**src/rtl/alu_sequencer.sv**
```systemverilog
// Sequences one instruction at a time through an external combinational ALU over a 4-entry register file.
// Optional build macro ALU_SEQ_CARRY_CHAIN_EN: ALU carry-in also ORs in the stored carry flag (multi-word adds).
module alu_sequencer #(
    parameter int DATA_W = 5,
    parameter int SEL_W  = 4
) (
    input  logic              clk_i,
    input  logic              rst_i,
    input  logic              instr_valid_i,
    output logic              instr_ready_o,
    input  logic [SEL_W-1:0]  instr_op_i,
    input  logic [1:0]        instr_rd_i,
    input  logic [1:0]        instr_rs1_i,
    input  logic [1:0]        instr_rs2_i,
    input  logic              instr_cin_i,
    input  logic              wr_en_i,
    input  logic [1:0]        wr_addr_i,
    input  logic [DATA_W-1:0] wr_data_i,
    input  logic [1:0]        rd_addr_i,
    output logic [DATA_W-1:0] rd_data_o,
    output logic [SEL_W-1:0]  alu_sel_o,
    output logic [DATA_W-1:0] alu_a_o,
    output logic [DATA_W-1:0] alu_b_o,
    output logic              alu_cin_o,
    input  logic [DATA_W-1:0] alu_sum_i,
    input  logic              alu_cout_i,
    output logic              res_valid_o,
    output logic [DATA_W-1:0] res_data_o,
    output logic              res_cout_o,
    output logic              carry_flag_o
);

    typedef enum logic [1:0] {IDLE, ISSUE, CAPTURE} state_t;

    state_t              state_q;
    logic [DATA_W-1:0]   rf_q [4];
    logic [DATA_W-1:0]   rf_d [4];
    logic [1:0]          rd_q;
    logic [SEL_W-1:0]    alu_sel_q;
    logic [DATA_W-1:0]   alu_a_q;
    logic [DATA_W-1:0]   alu_b_q;
    logic                alu_cin_q;
    logic                res_valid_q;
    logic [DATA_W-1:0]   res_data_q;
    logic                res_cout_q;
    logic                carry_flag_q;
    logic                cin_sel;

`ifdef ALU_SEQ_CARRY_CHAIN_EN
    assign cin_sel = instr_cin_i | carry_flag_q;
`else
    assign cin_sel = instr_cin_i;
`endif

    // Writeback of the captured result is ordered after the external write so it wins on a collision.
    always_comb begin
        for (int i = 0; i < 4; i++) rf_d[i] = rf_q[i];
        if (wr_en_i) rf_d[wr_addr_i] = wr_data_i;
        if (state_q == CAPTURE) rf_d[rd_q] = res_data_q;
    end

    always_ff @(posedge clk_i) begin
        if (rst_i) begin
            state_q      <= IDLE;
            for (int i = 0; i < 4; i++) rf_q[i] <= '0;
            rd_q         <= '0;
            alu_sel_q    <= '0;
            alu_a_q      <= '0;
            alu_b_q      <= '0;
            alu_cin_q    <= 1'b0;
            res_valid_q  <= 1'b0;
            res_data_q   <= '0;
            res_cout_q   <= 1'b0;
            carry_flag_q <= 1'b0;
        end else begin
            for (int i = 0; i < 4; i++) rf_q[i] <= rf_d[i];
            res_valid_q <= 1'b0;
            case (state_q)
                IDLE: begin
                    if (instr_valid_i) begin
                        alu_sel_q <= instr_op_i;
                        alu_a_q   <= rf_q[instr_rs1_i];
                        alu_b_q   <= rf_q[instr_rs2_i];
                        alu_cin_q <= cin_sel;
                        rd_q      <= instr_rd_i;
                        state_q   <= ISSUE;
                    end
                end
                // ALU result is taken at the end of ISSUE so the strobe is visible during CAPTURE.
                ISSUE: begin
                    res_data_q   <= alu_sum_i;
                    res_cout_q   <= alu_cout_i;
                    carry_flag_q <= alu_cout_i;
                    res_valid_q  <= 1'b1;
                    state_q      <= CAPTURE;
                end
                CAPTURE: state_q <= IDLE;
                default: state_q <= IDLE;
            endcase
        end
    end

    assign instr_ready_o = (state_q == IDLE) && !rst_i;
    assign rd_data_o     = rf_q[rd_addr_i];
    assign alu_sel_o     = alu_sel_q;
    assign alu_a_o       = alu_a_q;
    assign alu_b_o       = alu_b_q;
    assign alu_cin_o     = alu_cin_q;
    // A reset landing in CAPTURE suppresses the strobe for the abandoned instruction.
    assign res_valid_o   = res_valid_q && !rst_i;
    assign res_data_o    = res_data_q;
    assign res_cout_o    = res_cout_q;
    assign carry_flag_o  = carry_flag_q;

endmodule

```
**config.mk**
```make
export PLATFORM = asap7
export DESIGN_NAME = alu_sequencer
export DESIGN_NICKNAME = d
export VERILOG_FILES = /design/src/rtl/alu_sequencer.sv
export SDC_FILE = /design/constraint.sdc
export NUM_CORES = 1
export LEC_CHECK = 0
export BUFFER_PORTS_ARGS = -buffer_cell BUFx2_ASAP7_75t_R
export CORE_AREA = 1 1 13.6 13.8
export CORNER = TC
export CTS_BUF_LIST = BUFx4_ASAP7_75t_R BUFx8_ASAP7_75t_R
export CTS_CLUSTER_DIAMETER = 50
export DETAILED_ROUTE_END_ITERATION = 12
export DIE_AREA = 0 0 14.6 14.8
export PLACE_DENSITY = 0.46
export SLEW_MARGIN = 0
export SYNTH_ARGS = -nofsm -noshare
export SYNTH_HDL_FRONTEND = slang
export SYNTH_SLANG_ARGS = --single-unit
```
**constraint.sdc**
```tcl
# times in ps, capacitances in fF
create_clock -name clk_i -period 320 [get_ports clk_i]
set_clock_uncertainty 20 [all_clocks]
set_input_delay 32 -clock clk_i [delete_from_list [all_inputs] [get_ports clk_i]]
set_output_delay 32 -clock clk_i [all_outputs]
set_load 2 [all_outputs]
```
==> run_results.csv, run 1 <==
group,metric,value,unit
placement,dp_hpwl,717,um
global_routing,grt_use_m4,1.86,%
sta,fmax,3510,MHz
yosys,ys_seq_elements,46,
flow_run,cap_violations,0,
power,net-switching-power,116,uW
yosys,synth_nets,347,
cts,cts_root_buffer,"BUFx4",
power,p_clk_share,24.9,%
route,vias_per_cell,6.12,
yosys,ys.flop_type,"DFFHQNx1",
cts,cts_made_buffers,5,
finish,drive_gt1_share,44.8,%
power,p_leak,0.0380,uW
worst_setup_path,end_kind,"output pin",
sta,setup_viol,0,
power,powerDensity,8210,nW/um^2
yosys,ys_types,21,
route,m2Wirelength,408,um
status,outcome,"finished clean",
power,combPwrFrac,25.0,%
cts,clock_sinks,46,
die,num_io_pins,59,
finish,design_area,47.6,um^2
finish,areaGrowthSynthToFinish,22.2,%
cts,clk_pin_slew,27,ps
die,die_h,14.8,um
global_routing,grt_max_degree,35,
finish,multi_input_area,21.6,um^2
finish,nets,429,
finish,nFillCells,772,
global_routing,m3_usage,10.7,%
yosys,ys_async_sr_fraction,0,%
global_routing,busiest_layer,"M2",
die,die_w,14.6,um
route,wl_m4,54,um
route,totalWireLength,923,um
sta,min_period,285,ps
yosys,yosys.area.top_type,"DFFHQNx1",
yosys,synth_commonest_cells,"NAND2x1 (60), OA211x2 (54), DFFHQNx1 (46)",
yosys,synthMostInstantiatedCell,"NAND2x1",
cts,cts_max_level,2,
route,drtIter0Drc,70,
yosys,syn-cell-area,39.0,um^2
die,initial_core_util,24.5,%
global_routing,grt_pass1_wl,1490,um
die,fp.coreArea,159,um^2
yosys,ys_warn_count,1,
placement,dp_slack,40.3,ps
sta,drv_slew,0,
die,dieArea,216,um^2
yosys,syn_area_per_cell,0.123,um^2
route,first_pass_iters,4,
placement,gp_congestion,0.513,
sta,fin_crit_sh,89.0,%
cts,cts_tree,"done",
sta,finalSetupTns,0,ps
power,seq_power_share,50.1,%
worst_setup_path,critPathLaunchType,"flip-flop",
sta,tightest_slew,110,ps
yosys,yosysSeqAreaShare,34.4,%
sta,rsz0062_at_grt,"false",
cts,clk_latency,58,ps
yosys,yosys-top-cells-area,"DFFHQNx1 (34%), OA211x2 (16%), NAND2x1 (13%), AOI211x1 (6.3%), INVx1 (5.0%)",
sta,finalWorstSetupSlack,35.3,ps
global_routing,grt_pass1_vias,3021,
power,p_sw_share,29.7,%
finish,n_antenna_cell,0,
route,m3RoutedLength,429,um
placement,io_buffer_count,58,
worst_setup_path,crit_fanout,4,
sta,maxSlewHeadroom,65.6,%
die,num_rows,47,
power,cell_internal_pwr,275,uW
power,peakVddDrop,1.85,mV
route,routedWlPerCell,1.87,um
placement,placed_area,44.4,um^2
cts,cts_resized,0,
worst_setup_path,path_class,"flip-flop to output pin",
global_routing,gr-usage-m2,12.4,%
yosys,synth_top_area_share,34.4,%
yosys,synthCells,317,
min_path,hp-class,"input port to flip-flop",
worst_setup_path,crit_required,268,ps
route,ant_nets,0,
route,drcViolationCount,0,
global_routing,grt.overflow.total,0,
finish,seq_area,13.4,um^2
route,vias,3025,
cts,cts_buffer_depth,2,
sta,finalHoldViolCount,0,
global_routing,gr-usage-all-layers,5.45,%
worst_setup_path,cp.arrival,233,ps
## final timing paths
kind,startpoint,to,slack [ps],depth (start not counted)
worst max-delay path,rf_q[3][1]$_SDFF_PP0_,rd_data_o[1],35,4
worst min-delay path,wr_data_i[0],rf_q[0][0]$_SDFF_PP0_,3,4
worst max register to register,state_q[0]$_SDFFE_PP0P_,alu_a_o[4]$_SDFFE_PP0P_,36,5
worst min register to register,alu_a_o[4]$_SDFFE_PP0P_,alu_a_o[4]$_SDFFE_PP0P_,46,2
## flip-flops by register name (all words and copies together) (netlist names)
signal and cells:
state_q 2, alu_b_o 5, rf_q 20, carry_flag_o 1, alu_sel_o 4, rd_q 2, alu_a_o 5, alu_cin_o 1
res_data_o 5, res_valid_q 1
## area by class of cell
class / instances / share of cell area, %
Multi-Input combinational cell: 204 / 45.3
Sequential cell: 46 / 28.2
Timing Repair Buffer: 96 / 14.8
Tap cell: 94 / 5.75
Inverter: 46 / 4.32
Clock inverter: 1 / 0.153
Clock buffer: 7 / 1.50
## cells by family after synthesis
kind of cell | after synthesis | synth area share [%]
buf+inv | 67 | 10.2
compound gates | 95 | 30.1
simple gates | 109 | 25.2
flops | 46 | 34.4
## critical path, stage by stage, from the launching register on
cell and delay (ps):
DFFHQNx1 75, NAND2x1 14, OA211x2 38, AO21x1 24, BUFx2 23
## routing by layer
layer	part of all wire [%]	vias up
M1	-	1271
M2	44	1596
M3	46	125
M4	5.9	33
M5	3.5	0
M6	0	0
M7	0	-
## power by group through the flow
stage	registers, uW	logic [uW]	clock network (uW)
global route	197	104	106
global placement	203	91.0	0
finish	196	97.7	97.2
floorplan	201	72.8	0
detailed placement	203	91.6	0
CTS	196	98.8	99.3
## layout by cell type (no fill, tap or decap), types with 3 or more instances in the layout
| cell | netlist | routed |
|---|---|---|
| DFFHQNx1 | 46 | 46 |
| AO21x1 | 12 | 12 |
| AND4x2 | 4 | 4 |
| OR3x1 | 20 | 20 |
| BUFx3 | 5 | 4 |
| AND3x1 | 14 | 14 |
| OA211x2 | 54 | 54 |
| OA21x2 | 11 | 11 |
| OR4x2 | 3 | 3 |
| INVx1 | 45 | 45 |
| AOI211x1 | 14 | 14 |
| AOI221x1 | 4 | 4 |
| BUFx4 | 0 | 7 |
| NAND2x1 | 60 | 60 |
| NOR2x1 | 3 | 3 |
| BUFx2 | 13 | 92 |
## through the flow
step           hold WS, ps  power [uW]  cells  utilization, %
4_1_cts               2.89         394    494            30.0
3_3_place_gp          38.6         294    452            27.9
6_report              2.77         391    494            30.0
2_1_floorplan         19.0         274    317               -
3_5_place_dp          38.1         295    452            27.9
5_1_grt               2.69         407    494            30.0
## timing repair
action,4_1_cts,5_1_grt
endpoints found under the hold margin,20,0
hold buffers,34,0
setup buffers,0,0
Power figures use the tool's default switching activity.
==> inputs of run 2 (changes only) <==
--- a/config.mk
+++ b/config.mk
@@ -5,14 +5,15 @@
 export SDC_FILE = /design/constraint.sdc
 export NUM_CORES = 1
 export LEC_CHECK = 0
+export ABC_AREA = 1
 export BUFFER_PORTS_ARGS = -buffer_cell BUFx2_ASAP7_75t_R
-export CORE_AREA = 1 1 13.6 13.8
+export CORE_AREA = 1 1 11.8 12
 export CORNER = TC
 export CTS_BUF_LIST = BUFx4_ASAP7_75t_R BUFx8_ASAP7_75t_R
 export CTS_CLUSTER_DIAMETER = 50
 export DETAILED_ROUTE_END_ITERATION = 12
-export DIE_AREA = 0 0 14.6 14.8
-export PLACE_DENSITY = 0.46
+export DIE_AREA = 0 0 12.8 13
+export PLACE_DENSITY = 0.63
 export SLEW_MARGIN = 0
 export SYNTH_ARGS = -nofsm -noshare
 export SYNTH_HDL_FRONTEND = slang
==> run 2 against run 1 <==
  * Die area fell by 23%
  * Via count is 8.7% higher
  * Non-clock buffer count shrank 6
  * Area after synthesis grew 19%
  * Register-to-register slack gained 13 ps
  * Worst setup slack better by 13 ps
  * Highest routed layer unchanged
==> run_results.csv, run 2 <==
group,metric,value,unit
route,ant_nets,0,
yosys,synthCells,390,
yosys,synth_fa_ha_area_share,0,%
sta,maxSlewHeadroom,58.7,%
cts,cts_made_buffers,5,
power,p_leak,0.0440,uW
sta,setup_viol,0,
min_path,hp-class,"input port to flip-flop",
die,die_w,12.8,um
sta,fmax,3680,MHz
yosys,syn_area_per_cell,0.119,um^2
placement,gp_congestion,0.517,
die,dieArea,166,um^2
cts,clock_sinks,46,
yosys,yosys-top-cells-area,"DFFHQNx1 (29%), NAND2x1 (16%), NAND3x1 (11%), AO21x1 (11%), AOI21x1 (8.3%)",
yosys,synth_commonest_cells,"NAND2x1 (83), AO21x1 (60), INVx1 (49)",
finish,areaGrowthSynthToFinish,16.4,%
finish,top_register,"rf_q",
sta,finalHoldViolCount,0,
flow_run,cap_violations,0,
route,totalWireLength,909,um
route,vias_per_cell,6.05,
yosys,yosys.area.top_type,"DFFHQNx1",
placement,dp_hpwl,708,um
die,fp.coreArea,116,um^2
global_routing,grt_pass1_vias,3191,
yosys,synth_compound_area_share,26.5,%
route,first_pass_iters,2,
yosys,ys.flop_type,"DFFHQNx1",
yosys,syn-cell-area,46.3,um^2
worst_setup_path,crit_required,268,ps
yosys,ys_warn_count,1,
yosys,ys_seq_elements,46,
sta,rsz0062_at_grt,"false",
route,vias,3289,
die,num_rows,40,
finish,largest_reg_flops,20,
yosys,ys_async_sr_fraction,0,%
yosys,synth_top_area_share,29.0,%
yosys,yosys.area_share.simple,33.8,%
finish,nFillCells,622,
yosys,ys_types,22,
yosys,synth_comb_area_leader,"simple AND/OR/NAND/NOR gates",
cts,cts_buffer_depth,2,
finish,layout_common_cells,"BUFx2 (86), NAND2x1 (83), AO21x1 (60)",
sta,drv_slew,0,
worst_setup_path,end_kind,"output pin",
yosys,synth_nets,420,
die,die_h,13,um
yosys,synthMostInstantiatedCell,"NAND2x1",
sta,min_period,272,ps
cts,post-cts-setup-buffers,0,
placement,dp_cells,508,
worst_setup_path,critPathLaunchType,"flip-flop",
yosys,yosysSeqAreaShare,29.0,%
cts,cts_resized,0,
die,num_io_pins,59,
finish,drive_gt1_share,31.0,%
cts,clk_latency,60,ps
sta,fin_crit_sh,85.0,%
finish,final_common_cell,"BUFx2",
finish,nets,493,
route,routedWlPerCell,1.67,um
worst_setup_path,crit_fanout,4,
placement,io_buffer_count,58,
power,peakVddDrop,2.90,mV
cts,clk_pin_slew,31,ps
global_routing,gr-usage-all-layers,6.93,%
global_routing,grt.overflow.total,0,
cts,cts_root_buffer,"BUFx4",
sta,finalSetupTns,0,ps
route,drtIter0Drc,60,
worst_setup_path,cp.arrival,220,ps
worst_setup_path,path_class,"flip-flop to output pin",
finish,n_antenna_cell,0,
die,initial_core_util,39.9,%
yosys,synth-xor-area-share,0,%
global_routing,grt_pass1_wl,1510,um
cts,cts_tree,"done",
global_routing,grt_max_degree,34,
finish,stdcell_count,544,
power,powerDensity,7500,nW/um^2
cts,cts_max_level,2,
status,outcome,"finished clean",
cts,hold_buffers,28,
sta,tightest_slew,132,ps
route,drcViolationCount,0,
run 2: cell types whose count changed after synthesis, moves of 20 or more:
cell and change:
AO21x1 +48, AOI21x1 +33, NAND2x1 +23, NAND3x1 +33, OA211x2 -48, OR3x1 -20
run 2: worst paths after layout:
check,startpoint,endpoint,slack (ps),cells past startpoint
min reg2reg,alu_a_o[3]$_SDFFE_PP0P_,alu_a_o[3]$_SDFFE_PP0P_,45,2
max reg2reg,state_q[1]$_SDFFE_PP0P_,rf_q[3][4]$_SDFF_PP0_,49,7
max,rf_q[3][4]$_SDFF_PP0_,rd_data_o[4],48,4
min,wr_data_i[1],rf_q[0][1]$_SDFF_PP0_,0.3,5
run 2: cell type report:
| class | count | area [um^2] | area share [%] |
|---|---|---|---|
| Inverter | 55 | 2.58 | 4.79 |
| Sequential cell | 46 | 13.4 | 24.9 |
| Multi-Input combinational cell | 265 | 27.9 | 51.8 |
| Clock inverter | 3 | 0.496 | 0.921 |
| Timing Repair Buffer | 90 | 6.62 | 12.3 |
| Tap cell | 80 | 2.33 | 4.33 |
| Clock buffer | 5 | 0.510 | 0.948 |
run 2: layer usage:
metal  GRT usage, %  routed length (um)  vias up
M3             13.4                 434      118
M6                0                   0        0
M2             16.5                 391     1733
M7                0                   0        -
M1                -                   -     1400
M4             1.56                  46       38
M5             2.28                  37        0
run 2: cells by family after synthesis:
group	count (synthesis)
and+or+nand+nor	142
buffers and inverters	79
DFF	46
AOI/OAI and AO/OA	123
run 2: power breakdown:
part	internal, uW	switching, uW
logic	48.4	61.9
clock network	34.0	64.2
registers	184	11.7
run 2: worst max-delay path, stage by stage, from the launching register on:
cell,delay [ps]
DFFHQNx1,69
AO21x1,29
AO21x1,25
NAND2x1,14
BUFx2,22
run 2: metrics by stage:
step | power, uW | hold slack, ps | util, % | worst slack, ps | cell area, um^2
final | 404 | 0.254 | 46.4 | 48.0 | 53.8
after global routing | 417 | 2.05 | 46.4 | 40.8 | 53.8
after CTS | 405 | 0.749 | 46.4 | 47.6 | 53.8
after detailed placement | 308 | 39.6 | 43.8 | 56.2 | 50.8
after global placement | 307 | 39.4 | 43.8 | 57.3 | 50.8
after floorplan | 287 | 22.8 | - | 85.9 | 46.3
==> inputs of run 3 (changes only) <==
--- a/config.mk
+++ b/config.mk
@@ -13,7 +13,7 @@
 export CTS_CLUSTER_DIAMETER = 50
 export DETAILED_ROUTE_END_ITERATION = 12
 export DIE_AREA = 0 0 12.8 13
-export PLACE_DENSITY = 0.63
+export PLACE_DENSITY = 0.66
 export SLEW_MARGIN = 0
 export SYNTH_ARGS = -nofsm -noshare
 export SYNTH_HDL_FRONTEND = slang
==> constraint.sdc (replaced) <==
# times in ps, capacitances in fF
create_clock -name clk_i -period 220 [get_ports clk_i]
set_clock_uncertainty 20 [all_clocks]
set_input_delay 22 -clock clk_i [delete_from_list [all_inputs] [get_ports clk_i]]
set_output_delay 22 -clock clk_i [all_outputs]
set_load 2 [all_outputs]
==> run 3 against run 2 <==
  * The run now ends with negative setup slack unresolved
  * Worst hold slack better by 1.7 ps
  * Power grew 56%
  * Utilization is 7.4 points higher
  * Worst setup slack lost 78 ps
  * Wire length increased by 15%
  * Non-clock buffer count up 66
  * Sequential share of layout area decreased by 3.3 points
  * Via count up 12%
  * Final area is 16% higher
  * Clock power grew 38%
  * Combinational power grew 97%
  * Clock-buffer cell count unchanged
  * Critical endpoint is now rf_q[1][2]$_SDFF_PP0_
==> run_results.csv, run 3 (synthesis gave the netlist of run 2 again) <==
group,metric,value,unit
die,initial_core_util,39.9,%
worst_setup_path,crit_fanout,6,
sta,holdWs,1.93,ps
global_routing,gr-usage-all-layers,7.92,%
global_routing,grt_pass1_vias,3597,
cts,cts_made_buffers,5,
route,totalWireLength,1050,um
worst_setup_path,cpMostUsedCell,"BUFx3",
cts,clk_pin_slew,28,ps
worst_setup_path,slowest_delay,59,ps
sta,finalWorstSetupSlack,-30.5,ps
die,num_rows,40,
worst_setup_path,crit_required,245,ps
sta,rsz0062_at_grt,"true",
worst_setup_path,critPathLaunchType,"flip-flop",
die,dieArea,166,um^2
route,first_pass_iters,4,
worst_setup_path,cpMaxStageDelayCell,"DFFHQNx1",
worst_setup_path,r2r_start,"state_q[1]$_SDFFE_PP0P_",
route,drtIter0Drc,80,
cts,cts_max_level,2,
cts,cts_buffer_depth,2,
placement,dp_hpwl,773,um
sta,finalHoldViolCount,0,
finish,n_antenna_cell,0,
global_routing,grt.overflow.total,0,
sta,min_period,250,ps
route,m3RoutedLength,535,um
die,die_w,12.8,um
route,wl_m4,67,um
route,vias_per_cell,6.04,
finish,layout_common_cells,"BUFx2 (98), NAND2x1 (78), AO21x1 (60)",
worst_setup_path,crit_path_cell_trace,"BUFx3 -> INVx3 -> NAND2x2 -> BUFx3 -> NOR2x2 -> BUFx6f -> NAND3x1 -> NAND2x1 -> AOI21x1",
worst_setup_path,startpoint,"state_q[1]$_SDFFE_PP0P_",
route,vias,3699,
route,ant_nets,0,
route,drcViolationCount,0,
sta,drv_slew,0,
finish,top_register,"rf_q",
finish,final_common_cell,"BUFx2",
sta,fmax,3990,MHz
finish,nFillCells,628,
sta,setup_viol,49,
finish,stdcell_count,612,
finish,areaGrowthSynthToFinish,35.0,%
finish,nets,561,
min_path,hp-class,"input port to flip-flop",
cts,clk_latency,59,ps
global_routing,grt_pass1_wl,1700,um
placement,io_buffer_count,58,
cts,clock_sinks,46,
power,peakVddDrop,5.35,mV
finish,largest_reg_flops,20,
placement,gp_congestion,0.516,
global_routing,grt_max_degree,34,
die,die_h,13,um
die,num_io_pins,59,
worst_setup_path,cp.arrival,276,ps
placement,dp_cells,535,
sta,maxSlewHeadroom,68.7,%
worst_setup_path,end_kind,"flip-flop",
worst_setup_path,path_class,"flip-flop to flip-flop",
die,fp.coreArea,116,um^2
route,top_layer_used,"M5",
status,violations,"negative setup slack",
power,p_leak,0.0582,uW
finish,drive_gt1_share,43.4,%
power,powerDensity,10100,nW/um^2
min_path,hp-start,"instr_rs2_i[1]",
flow_run,cap_violations,0,
route,routedWlPerCell,1.71,um
status,outcome,"complete, but fails checks",
cts,cts_tree,"done",
cts,cts_root_buffer,"BUFx4",
sta,tightest_slew,100,ps
route,m2Wirelength,409,um
sta,finalSetupTns,-1021,ps
sta,fin_crit_sh,114,%
run 3: worst paths after layout:
kind,end,slack (ps),cells after the start
worst min-delay path,alu_b_o[2]$_SDFFE_PP0P_,2,5
worst max-delay path,rf_q[1][2]$_SDFF_PP0_,-30,9
worst max register to register,rf_q[1][2]$_SDFF_PP0_,-30,9
worst min register to register,alu_b_o[2]$_SDFFE_PP0P_,46,2
run 3: through the flow:
step | util [%] | instance area, um^2 | total power [uW] | setup slack [ps]
after CTS | 52.5 | 60.9 | 624 | -27.4
after floorplan | - | 46.3 | 418 | -13.8
after global routing | 53.8 | 62.5 | 652 | -36.8
final | 53.8 | 62.5 | 631 | -30.5
after detailed placement | 46.2 | 53.6 | 464 | -19.2
after global placement | 46.2 | 53.6 | 462 | -16.8
run 3: area by class of cell:
| class | count | area [um^2] | share of cell area, % |
|---|---|---|---|
| clock buffers | 5 | 0.510 | 0.817 |
| clock inverters | 3 | 0.248 | 0.397 |
| inverters | 55 | 2.60 | 4.15 |
| multi-input cells | 266 | 29.6 | 47.3 |
| flip-flops and latches | 46 | 13.5 | 21.6 |
| well taps | 80 | 2.33 | 3.73 |
| repair buffers | 156 | 13.6 | 21.8 |
| repair inverters | 1 | 0.102 | 0.163 |
run 3: worst max-delay path: cells and delay by family, from the launching register on:
family	cells	cell delay (ps)
AO/OA/AOI/OAI	1	13
buffers and inverters	4	82
flip-flops	1	59
AND/OR/NAND/NOR	4	58
run 3: report_power, final:
group / total (uW) / leakage, uW / switching [uW] / internal [uW]
combinational: 217 / 0.0468 / 114 / 103
sequential: 279 / 0.0106 / 10.7 / 268
clock: 136 / 0.000878 / 88.0 / 47.8
run 3: timing repair:
action / in CTS / in global routing
endpoints found under the setup margin: 48 / 49
gates cloned: 4 / 1
resized for setup: 33 / 13
setup buffers: 11 / 8
pin swaps: 21 / 22
hold buffers: 46 / 0
hold endpoints to repair: 46 / 0
run 3: metal layers:
metal	GRT usage (%)	vias up
M1	-	1533
M4	2.06	36
M6	0	0
M2	17.2	1967
M5	2.36	0
M7	0	-
M3	16.8	163
